## src/rtl/uart_pkg.sv

```systemverilog
// Shared definitions for the UART receive path: frame parser states, error flags
// and the clocks-per-bit figure also used by the UART receiver.
package uart_pkg;

    typedef enum logic [2:0] {
        S_HUNT    = 3'd0,
        S_LEN     = 3'd1,
        S_PAYLOAD = 3'd2,
        S_CHK     = 3'd3,
        S_OUT     = 3'd4
    } state_t;

    typedef struct packed {
        logic len;
        logic chk;
        logic timeout;
        logic overrun;
    } err_t;

    localparam logic [7:0] DEF_SOF_BYTE = 8'h55;

    function automatic int calc_cycle(input int clk_fre, input int baud_rate);
        return clk_fre * 1000000 / baud_rate;
    endfunction

endpackage

```

## src/rtl/frame_buf.sv

```systemverilog
// Payload store: registered write port, combinational read port.
// Addresses at or beyond MAX_LEN are ignored on write and read back as zero.
module frame_buf #(
    parameter int MAX_LEN = 16,
    parameter int PW      = $clog2(MAX_LEN + 1)
) (
    input  logic          clk,
    input  logic          i_we,
    input  logic [PW-1:0] i_waddr,
    input  logic [7:0]    i_wdata,
    input  logic [PW-1:0] i_raddr,
    output logic [7:0]    o_rdata
);
    localparam int            AW    = (MAX_LEN > 1) ? $clog2(MAX_LEN) : 1;
    localparam logic [PW-1:0] DEPTH = PW'(MAX_LEN);

    logic [7:0] r_mem [MAX_LEN];

    always_ff @(posedge clk) begin
        if (i_we && (i_waddr < DEPTH)) r_mem[i_waddr[AW-1:0]] <= i_wdata;
    end

    assign o_rdata = (i_raddr < DEPTH) ? r_mem[i_raddr[AW-1:0]] : 8'h00;

endmodule

```

## src/rtl/uart_frame_parser.sv

```systemverilog
// Parses SOF/LEN/PAYLOAD/CHK frames from the UART receiver, buffers the payload
// and streams it out with valid/ready once the checksum has matched.
module uart_frame_parser
    import uart_pkg::*;
#(
    parameter int         CLK_FRE       = 50,
    parameter int         BAUD_RATE     = 115200,
    parameter int         MAX_LEN       = 16,
    parameter logic [7:0] SOF_BYTE      = DEF_SOF_BYTE,
    parameter int         TIMEOUT_BYTES = 4
) (
    input  logic        clk,
    input  logic        rst_n,
    input  logic [7:0]  i_rx_data,
    input  logic        i_rx_data_ready,
    output logic        o_rx_data_valid,
    output logic [7:0]  o_pkt_data,
    output logic        o_pkt_valid,
    output logic        o_pkt_last,
    input  logic        i_pkt_ready,
    output logic        o_err_len,
    output logic        o_err_chk,
    output logic        o_err_timeout,
    output logic        o_err_overrun,
    output logic [15:0] o_frame_cnt
);
    localparam int            PW        = $clog2(MAX_LEN + 1);
    localparam int            TO_LIMIT  = TIMEOUT_BYTES * 10 * calc_cycle(CLK_FRE, BAUD_RATE);
    localparam int            TW        = $clog2(TO_LIMIT + 1);
    localparam logic [7:0]    MAX_LEN_B = 8'(MAX_LEN);
    localparam logic [TW-1:0] TO_LAST   = TW'(TO_LIMIT - 1);
    localparam logic [TW-1:0] TO_ONE    = TW'(1);
    localparam logic [PW-1:0] PTR_ONE   = PW'(1);

    state_t        r_state, w_state_nxt;
    logic          r_ready_d, r_rx_valid;
    logic [PW-1:0] r_len, w_len_nxt;
    logic [PW-1:0] r_wr_ptr, w_wr_ptr_nxt;
    logic [PW-1:0] r_rd_ptr, w_rd_ptr_nxt;
    logic [7:0]    r_sum, w_sum_nxt;
    logic [TW-1:0] r_to_cnt, w_to_cnt_nxt;
    logic [15:0]   r_frame_cnt;
    err_t          r_err, w_err;
    logic [7:0]    w_rd_data;
    logic          w_stb, w_we, w_frame_ok, w_last, w_to_hit, w_in_frame;

    assign w_stb      = i_rx_data_ready & ~r_ready_d;
    assign w_last     = (r_rd_ptr == r_len - PTR_ONE);
    assign w_to_hit   = (r_to_cnt == TO_LAST);
    assign w_in_frame = (r_state == S_LEN) || (r_state == S_PAYLOAD) || (r_state == S_CHK);

    always_comb begin
        w_state_nxt  = r_state;
        w_len_nxt    = r_len;
        w_wr_ptr_nxt = r_wr_ptr;
        w_rd_ptr_nxt = r_rd_ptr;
        w_sum_nxt    = r_sum;
        w_to_cnt_nxt = '0;
        w_we         = 1'b0;
        w_frame_ok   = 1'b0;
        w_err        = '0;
        case (r_state)
            S_HUNT: begin
                if (w_stb && (i_rx_data == SOF_BYTE)) w_state_nxt = S_LEN;
            end
            S_LEN: begin
                if (w_stb) begin
                    if ((i_rx_data == 8'd0) || (i_rx_data > MAX_LEN_B)) begin
                        w_err.len   = 1'b1;
                        w_state_nxt = S_HUNT;
                    end else begin
                        w_len_nxt    = i_rx_data[PW-1:0];
                        w_sum_nxt    = i_rx_data;
                        w_wr_ptr_nxt = '0;
                        w_state_nxt  = S_PAYLOAD;
                    end
                end
            end
            S_PAYLOAD: begin
                if (w_stb) begin
                    w_we         = 1'b1;
                    w_sum_nxt    = r_sum + i_rx_data;
                    w_wr_ptr_nxt = r_wr_ptr + PTR_ONE;
                    if (r_wr_ptr == r_len - PTR_ONE) w_state_nxt = S_CHK;
                end
            end
            S_CHK: begin
                if (w_stb) begin
                    if (i_rx_data == r_sum) begin
                        w_rd_ptr_nxt = '0;
                        w_frame_ok   = 1'b1;
                        w_state_nxt  = S_OUT;
                    end else begin
                        w_err.chk   = 1'b1;
                        w_state_nxt = S_HUNT;
                    end
                end
            end
            S_OUT: begin
                // Bytes arriving while draining are acked and dropped.
                if (w_stb) w_err.overrun = 1'b1;
                if (i_pkt_ready) begin
                    w_rd_ptr_nxt = r_rd_ptr + PTR_ONE;
                    if (w_last) w_state_nxt = S_HUNT;
                end
            end
            default: w_state_nxt = S_HUNT;
        endcase
        // A byte landing on the limit cycle wins over the timeout.
        if (w_in_frame && !w_stb) begin
            if (w_to_hit) begin
                w_err.timeout = 1'b1;
                w_state_nxt   = S_HUNT;
            end else begin
                w_to_cnt_nxt = r_to_cnt + TO_ONE;
            end
        end
    end

    always_ff @(posedge clk or negedge rst_n) begin
        if (!rst_n) begin
            r_state     <= S_HUNT;
            r_ready_d   <= 1'b0;
            r_rx_valid  <= 1'b0;
            r_len       <= '0;
            r_wr_ptr    <= '0;
            r_rd_ptr    <= '0;
            r_sum       <= '0;
            r_to_cnt    <= '0;
            r_frame_cnt <= '0;
            r_err       <= '0;
        end else begin
            r_state    <= w_state_nxt;
            r_ready_d  <= i_rx_data_ready;
            r_rx_valid <= w_stb;
            r_len      <= w_len_nxt;
            r_wr_ptr   <= w_wr_ptr_nxt;
            r_rd_ptr   <= w_rd_ptr_nxt;
            r_sum      <= w_sum_nxt;
            r_to_cnt   <= w_to_cnt_nxt;
            r_err      <= w_err;
            if (w_frame_ok) r_frame_cnt <= r_frame_cnt + 16'd1;
        end
    end

    frame_buf #(
        .MAX_LEN (MAX_LEN),
        .PW      (PW)
    ) u_frame_buf (
        .clk     (clk),
        .i_we    (w_we),
        .i_waddr (r_wr_ptr),
        .i_wdata (i_rx_data),
        .i_raddr (r_rd_ptr),
        .o_rdata (w_rd_data)
    );

    assign o_rx_data_valid = r_rx_valid;
    assign o_pkt_valid     = (r_state == S_OUT);
    assign o_pkt_data      = o_pkt_valid ? w_rd_data : 8'h00;
    assign o_pkt_last      = o_pkt_valid & w_last;
    assign o_err_len       = r_err.len;
    assign o_err_chk       = r_err.chk;
    assign o_err_timeout   = r_err.timeout;
    assign o_err_overrun   = r_err.overrun;
    assign o_frame_cnt     = r_frame_cnt;

endmodule

```

## config.mk

```make
export PLATFORM = asap7
export DESIGN_NAME = uart_frame_parser
export DESIGN_NICKNAME = d
export VERILOG_FILES = /design/src/rtl/uart_pkg.sv /design/src/rtl/frame_buf.sv /design/src/rtl/uart_frame_parser.sv
export SDC_FILE = /design/constraint.sdc
export NUM_CORES = 1
export LEC_CHECK = 0
export ABC_AREA = 1
export BUFFER_PORTS_ARGS = -buffer_cell BUFx2_ASAP7_75t_R
export CAP_MARGIN = 10
export CELL_PAD_IN_SITES_DETAIL_PLACEMENT = 0
export CELL_PAD_IN_SITES_GLOBAL_PLACEMENT = 1
export CORE_UTILIZATION = 54
export CORNER = TC
export DETAILED_ROUTE_END_ITERATION = 6
export GPL_ROUTABILITY_DRIVEN = 0
export GPL_TIMING_DRIVEN = 0
export PLACE_DENSITY_LB_ADDON = 0.1
export SLEW_MARGIN = 20
export SYNTH_ARGS = -nofsm -noshare
export SYNTH_HDL_FRONTEND = slang
export SYNTH_HIERARCHICAL = 1
export SYNTH_MINIMUM_KEEP_SIZE = 0
export SYNTH_SLANG_ARGS = --single-unit
```

## constraint.sdc

```tcl
# times in ps, capacitances in fF
create_clock -name clk -period 614 [get_ports clk]
set_clock_uncertainty 10 [all_clocks]
set_input_delay 92.1 -clock clk [delete_from_list [all_inputs] [get_ports clk]]
set_output_delay 92.1 -clock clk [all_outputs]
set_load 1 [all_outputs]
```

* After elaboration in Yosys (flattened, before gate mapping)
Memories as Yosys holds them, arrays and structs flattened. Cells that the tools add are included.
Word-level totals: flip-flop bits (word level) 63, latch bits 0, bits in writable memories 128, ROM bits 0, input bits 12, output and inout bits 31, word-level logic and storage cells 100, memories kept 1
Memories:
- u_frame_buf.r_mem | depth 16, width 8, rd ports 1, clocked after Yosys merged registers in 0, wr ports 1, RTL line frame_buf.sv:17 | logic [7:0] r_mem [MAX_LEN];
Cells by class: add/subtract/negate cells 6, multiply operators 0, divide/modulo/power cells 0, magnitude comparators 3, eq/ne operators 15, shifts and indexed selects 0, mux-type cells 44, bitwise gates (word level) 4, reduce and logical (&&, ||, !) cells 14
Operators with widths (number):
- $mux 8 | 5
- $mux 15 | 2
- $mux 3 | 10
- $mux 5 | 6
- $pmux 5 s2 | 2
- $add 16x1->16 const B | 1
- $mux 1 | 16
- $pmux 8 s2 | 1
- $add 15x1->15 const B | 1
- $eq 15x15->1 const B | 1
- $pmux 3 s5 | 1
- $add 5x1->5 const B | 2
- $eq 5x5->1 | 2
- $lt 5x5->1 const B | 2
- $add 8x8->8 | 1
- $eq 8x7->1 const B | 1
- $eq 8x8->1 | 1
- $gt 8x5->1 const B | 1
- $logic_not 8->1 | 1
- $ne 2x2->1 const B | 4
- $reduce_and 4->1 | 2
- $eq 3x2->1 const B | 2
- $sub 5x1->5 const B | 1
- $ne 2x1->1 const B | 2
- 11 further kinds | 18

* Longest topological paths before layout
Gate-level depths: netlist (run 1).
depth after elaboration 7, depth in mapped cells 11, depth with buffers taken out 11

* Modules after synthesis
The synthesis (run 1) kept the hierarchy.
Modules (own cells, without submodules):
- frame_buf | instances 1, cells each 858, area an instance 105.209 sq um, seq. area each 37.325 sq um
- uart_frame_parser | instances 1, cells each 467, area an instance 61.688 sq um, seq. area each 23.882 sq um

* Worst setup path after synthesis (run 1)
OpenSTA, ideal clock, no wires.
path kind register -> output, start point register r_rd_ptr[0], end point output o_pkt_data[1], arrival time 272.4 ps, data required time 511.9 ps, setup slack 239.5 ps, cell stages (with the launch flop) 12, path buffers 3, cells stage by stage DFFASRHQNx1 INVx1 BUFx6f INVx3 BUFx12f BUFx12f NAND2x2 AOI21x1 AOI21x1 NAND2x1 AOI21x1 AND3x1
On the way: longest elaborated chain between the ends 3, elaborated cells on any way between the ends 4, classes of those cells 1 x order compare; 2 x mux; 1 x memory
Ends and longest elaborated chain:
- start, declared | RTL line uart_frame_parser.sv:39 | logic [PW-1:0] r_rd_ptr, w_rd_ptr_nxt;
- start signal, assigned | RTL line uart_frame_parser.sv:138 | r_rd_ptr <= w_rd_ptr_nxt;
- $mem_v2 16x8 / $lt 5x5->1 (equally long branches)
- $mux 8 (*) | RTL line frame_buf.sv:23 | assign o_rdata = (i_raddr < DEPTH) ? r_mem[i_raddr[AW-1:0]] : 8'h00;
- net w_rd_data[1] | RTL line uart_frame_parser.sv:44 | logic [7:0] w_rd_data;
- $mux 8 (*) | RTL line uart_frame_parser.sv:160 | assign o_pkt_data = o_pkt_valid ? w_rd_data : 8'h00;
- end, declared | RTL line uart_frame_parser.sv:17 | output logic [7:0] o_pkt_data,
Mark *: on every way through the listed nets, which the timed path passes. The rest lies on a longest branch.

* Worst setup path in the final report (run 1)
start point register r_rd_ptr[0], end point output o_pkt_data[4]
Same word-level chain as after synthesis.

==> results.ini, run 1 <==
[floorplan]
die_area_um2=383.4
core_um2=303.3
start_util=0.5503
die-width_um=19.58
die_h_um=19.58
row_count=64
io_pins=43

[worst_setup_path]
r2r_start=r_state[2]$_DFF_PN0_
end_kind=output pin
critPathMaxStageDelay_ps=82
crit_path_max_fanout=10
worstPathArrival_ps=431
startpoint=r_rd_ptr[0]$_DFFE_PN0P_
cp-start-kind=flop
crit_path_end=o_pkt_data[4]
timing.critical_path.mode_cell=AOI21x1
cp_num_buf_inv=6
crit_path_cell_trace=INVx1 -> BUFx6f -> INVx3 -> BUFx12f -> BUFx12f -> NAND2x2 -> AOI21x1 -> AOI21x1 -> NAND2x1 -> AOI21x1 -> AND3x1 -> BUFx2
cp.required_ps=512
cp_top_family=buffers and inverters
crit_slowest_cell=DFFASRHQNx1
reg2reg_to=u_frame_buf/r_mem[6][1]$_DFFE_PP_
r2r_slack_ps=256
r2r_cells=9
worstSetupPathDepth=12
critPathKind=reg2out

[pwr]
p_seq_frac=0.301
power.total_mw=1.147
p_leak_nw=168.1
p_per_area_nw_per_um2=6245
internal_power_mw=0.6802
clockPowerShare=0.289
ir_drop_uv=2612
p_switching_mw=0.4666
swShare=0.4068
combPwrFrac=0.410

[final_layout]
layout.nets=1462
layout_commonest_cell=NAND2x1
drive_gt1_frac=0.2011
syn2layout_area_growth_pct=10.05
antennaDiodeCount=0
mostFrequentLayoutCells=NAND2x1 (233), AO21x1 (163), OR3x1 (129)
finish.utilization=0.6056

[worst_hold_path]
hold_path_depth=2
hp-class=in2reg

[logic_synthesis]
syn_area_per_cell_um2=0.1260
synthCells=1325
synth_seq_area_share=0.3667
yosysWarnings=33
ys_ff_latch=191
synth_area_um2=166.9
yosysUniqueCellTypes=38

[timing]
fmax_ghz=1.875
finalCritPeriodShare=0.8687
tightest_slew_ps=199.1
fin_ws_ps=80.60
layout_min_cycle_time_ps=533.4
finalSetupTns_ps=0
report.final.slew_viol_count=0
rsz0062_at_grt=false
relSlewSlack=0.3779
finalHoldViolations=0
setup_viol=0

[placed_design]
dp_slack_ps=179.3
place_hpwl_mm=2.756
portBuffers=42

[routing]
wl_per_cell_um=2.371
viasPerCell=7.372
drtPass1Iterations=4
first_iter_violations=257
wl_mm=3.770
drc=0
drtAntennaViolNets=0
vias=11721

[cts]
cts_tree=done
clkSlewWorstSetupHoldPaths_ps=19
clk-insertion-delay-late_ps=88
root_buffer=BUFx4
htree_levels=4
cts_made_buffers=17
cts_num_sinks=191
cts_buffer_depth=2
post-cts-setup-buffers=0

[global_routing]
grt_pass1_vias=10440
grt_pass1_wl_mm=5.745
grtUsageTotal=0.1201
grt_overflow=0
grt_max_degree=64

[status]
outcome=finished clean

[run]
drv_cap=0

## routing by layer
metal / track usage / share of wire / vias to the layer above / wire [µm]
M1: - / - / 4516 / -
M2: 0.2932 / 0.40 / 6486 / 1526
M3: 0.2456 / 0.49 / 685 / 1857
M4: 0.02769 / 0.089 / 34 / 337
M5: 0.01758 / 0.013 / 0 / 48
M6: 0 / 0 / 0 / 0
M7: 0 / 0 / - / 0
## state kept, by name, summed over array words and instances (netlist names), 3 cells and up
register / cells
r_wr_ptr: 5
r_to_cnt: 15
r_state: 3
o_frame_cnt: 16
r_sum: 8
r_len: 5
r_rd_ptr: 5
u_frame_buf/r_mem: 128
## kinds of logic after synthesis
| kind of cell | Yosys count | share of synthesized area |
|---|---|---|
| other | 1 | 0.0002621 |
| DFF | 191 | 0.3667 |
| and+or+nand+nor | 521 | 0.2857 |
| AOI/OAI and AO/OA | 358 | 0.2196 |
| buffers and inverters | 214 | 0.08893 |
| xor gates and xnor gates | 39 | 0.03756 |
| adders and majority gates | 1 | 0.001223 |
## Yosys cell counts, drive strengths merged
library cell	number	area, µm²
NAND2	244	21.99
OR4	2	0.2041
OR3	132	11.59
XOR2	36	5.788
OR5	1	0.1166
OA21	26	2.654
NOR2	62	5.657
AND4	7	0.7144
FA	1	0.2041
NOR3	2	0.4520
BUF	92	9.156
AOI22	1	0.1458
AOI21	118	13.76
XNOR2	3	0.4811
AND5	2	0.4082
DFFHQN	128	37.32
OR2	3	0.2624
AND2	22	1.925
AND3	37	3.237
DFFASRHQN	63	23.88
INV	122	5.686
AO21	163	14.26
TIEHI	1	0.04374
NAND3	7	1.123
OAI21	50	5.832
## timing repair
| action | in CTS | in global routing |
|---|---|---|
| resized for setup | 0 | 0 |
| endpoints found under the hold margin | 1 | 0 |
| hold buffers | 1 | 0 |
## cell type report
class | count | area, µm²
fillers | 1666 | 119.6
repair buffers | 43 | 3.149
tie cells | 63 | 2.756
clock inverters | 11 | 2.522
clock buffers | 21 | 4.651
multi-input cells | 919 | 90.80
well taps | 128 | 3.732
inverters | 122 | 5.686
flip-flops and latches | 191 | 61.21
plain buffers | 92 | 9.156
## metrics by stage
stage	hold WS (ps)	cell area, µm²	cells
CTS	7.670	183.7	1590
finish	11.80	183.7	1590
detailed placement	46.46	176.4	1557
global route	4.502	183.7	1590
global placement	46.21	176.4	1557
floorplan	44.76	169.6	1387
## power by group through the flow
| stage | clock [mW] | sequential, mW | combinational, mW |
|---|---|---|---|
| final | 0.331 | 0.345 | 0.471 |
| after global routing | 0.343 | 0.345 | 0.489 |
| after CTS | 0.333 | 0.346 | 0.468 |
| after detailed placement | 0 | 0.357 | 0.467 |
| after global placement | 0 | 0.357 | 0.467 |
| after floorplan | 0 | 0.356 | 0.368 |
## worst min-delay path by stage
| stage | slack, ps | end | from |
|---|---|---|---|
| after floorplan | 45 | r_wr_ptr[4]$_DFFE_PN0P_ | r_wr_ptr[4]$_DFFE_PN0P_ |
| after global placement | 46 | r_wr_ptr[4]$_DFFE_PN0P_ | r_wr_ptr[4]$_DFFE_PN0P_ |
| after detailed placement | 46 | r_wr_ptr[4]$_DFFE_PN0P_ | r_wr_ptr[4]$_DFFE_PN0P_ |
| after CTS | 8 | r_ready_d$_DFF_PN0_ | i_rx_data_ready |
| after global routing | 5 | r_ready_d$_DFF_PN0_ | i_rx_data_ready |
| final | 12 | r_ready_d$_DFF_PN0_ | i_rx_data_ready |
Power figures use the tool's default switching activity.
==> inputs of run 2 (changes only) <==
--- a/config.mk
+++ b/config.mk
@@ -14,7 +14,6 @@
 export CORNER = TC
 export DETAILED_ROUTE_END_ITERATION = 6
 export GPL_ROUTABILITY_DRIVEN = 0
-export GPL_TIMING_DRIVEN = 0
 export PLACE_DENSITY_LB_ADDON = 0.1
 export SLEW_MARGIN = 20
 export SYNTH_ARGS = -nofsm -noshare
==> results.ini, run 2 (synthesized netlist as in run 1, its figures left out) <==
[status]
outcome=finished clean

[worst_setup_path]
r2r_slack_ps=135
critPathKind=reg2out
end_kind=output pin
cp_num_buf_inv=3
crit_path_cell_trace=INVx3 -> BUFx6f -> NOR2x1 -> OAI21x1 -> AOI21x1 -> NAND2x1 -> AOI21x1 -> AND3x1 -> BUFx2
reg2reg_to=u_frame_buf/r_mem[10][1]$_DFFE_PP_
cp.required_ps=512
worstPathArrival_ps=433
crit_path_max_fanout=83
timing.critical_path.mode_cell=AOI21x1
cp_top_family=buffers and inverters
r2r_start=r_state[2]$_DFF_PN0_
r2r_cells=8
cp-start-kind=flop
critPathMaxStageDelay_ps=85
crit_slowest_cell=DFFASRHQNx1

[timing]
tightest_slew_ps=235.8
relSlewSlack=0.2632
fmax_ghz=1.867
finalSetupTns_ps=0
layout_min_cycle_time_ps=535.6
finalCritPeriodShare=0.8723
rsz0062_at_grt=false
fin_ws_ps=78.43
setup_viol=0
hold_ws_ps=6.155
report.final.slew_viol_count=0
finalHoldViolations=0

[cts]
cts_tree=done
cts_made_buffers=17
htree_levels=4
clkSlewWorstSetupHoldPaths_ps=19
cts_buffer_depth=2
cts_num_sinks=191
clk-insertion-delay-late_ps=88
root_buffer=BUFx4
cts_resized=0

[final_layout]
drive_gt1_frac=0.1557
layout_commonest_cell=NAND2x1
layout.nets=1381
mostFrequentLayoutCells=NAND2x1 (233), AO21x1 (163), OR3x1 (129)
largest_reg_flops=128
antennaDiodeCount=0
final_area_um2=173.9
nFillCells=1641
syn2layout_area_growth_pct=4.167

[routing]
viasPerCell=7.302
wl_m3_mm=1.656
wl_m4_um=236
wl_per_cell_um=2.191
vias=11019
wl_mm=3.306
drtAntennaViolNets=0
wl_m2_mm=1.378
drc=0
first_iter_violations=245
drtPass1Iterations=4

[floorplan]
io_pins=43
row_count=64
start_util=0.5503
core_um2=303.3
die-width_um=19.58
die_area_um2=383.4
die_h_um=19.58

[pwr]
ir_drop_uv=4434
p_leak_nw=151.5
p_per_area_nw_per_um2=6124

[run]
drv_cap=0

[global_routing]
grt_pass1_wl_mm=5.270
grt_overflow=0
grt_pass1_vias=9997
grtUsageTotal=0.1070
grt_max_degree=84

[placed_design]
portBuffers=42
place_hpwl_mm=2.061
dp_slack_ps=143.3
placed_area_um2=168.4

[worst_hold_path]
hp-class=in2async

==> run 2: changes by cell type in the layout (fill, tap and decap cells not counted), sizes merged <==
| cell | before | now |
|---|---|---|
| CKINVDC | 6 | 0 |
| INV | 127 | 128 |
| BUF | 156 | 80 |
==> run 2: what timing repair did <==
item	CTS	global route
hold buffers	1	0
hold endpoints to repair	1	0
setup buffers	0	0
==> run 2: layer usage <==
metal,GRT usage,vias to the layer above,part of all wire
M6,0,0,0
M4,0.02384,30,0.071
M3,0.2201,469,0.50
M5,0.01461,0,0.011
M7,0,-,0
M1,-,4353,-
M2,0.2612,6167,0.42
==> run 2: cell type report <==
type	count	area (µm²)	share of cell area
Tie cell	63	2.756	0.01585
Clock buffer	26	4.841	0.02784
Multi-Input combinational cell	919	90.80	0.5223
Sequential cell	191	61.21	0.3521
Timing Repair Buffer	54	4.272	0.02457
Tap cell	128	3.732	0.02147
Clock inverter	6	0.5103	0.002935
Inverter	122	5.730	0.03296
==> run 2: worst max path at each step <==
stage	start	to	slack, ps	cells past startpoint
floorplan	r_rd_ptr[0]$_DFFE_PN0P_	o_pkt_data[1]	239	11
global placement	r_state[2]$_DFF_PN0_	u_frame_buf/r_mem[14][1]$_DFFE_PP_	145	8
detailed placement	r_state[2]$_DFF_PN0_	u_frame_buf/r_mem[10][1]$_DFFE_PP_	143	8
CTS	r_rd_ptr[0]$_DFFE_PN0P_	o_pkt_data[3]	79	9
global route	r_rd_ptr[0]$_DFFE_PN0P_	o_pkt_data[7]	58	9
finish	r_rd_ptr[0]$_DFFE_PN0P_	o_pkt_data[5]	78	9
==> run 2: through the flow <==
| stage | utilization | cells | total power [mW] |
|---|---|---|---|
| 2_1_floorplan | - | 1387 | 0.7239 |
| 3_3_place_gp | 0.5554 | 1476 | 0.7717 |
| 3_5_place_dp | 0.5554 | 1476 | 0.7734 |
| 4_1_cts | 0.5733 | 1509 | 1.068 |
| 5_1_grt | 0.5733 | 1509 | 1.098 |
| 6_report | 0.5733 | 1509 | 1.065 |
==> run 2: worst reg2reg max path: cells and delay by family (launching register included) <==
| family | cells | stage delay (ps) |
|---|---|---|
| simple gates | 5 | 186 |
| compound gates | 1 | 48 |
| flops | 1 | 74 |
| buf+inv | 2 | 146 |
==> run 2: report_power, final <==
| part | leakage [nW] | internal, mW | total, mW | switching [mW] |
|---|---|---|---|---|
| Clock | 7.67 | 0.164 | 0.302 | 0.138 |
| Combinational | 106 | 0.145 | 0.416 | 0.271 |
| Sequential | 37.6 | 0.339 | 0.347 | 0.00804 |
| Total | 151 | 0.647 | 1.06 | 0.417 |
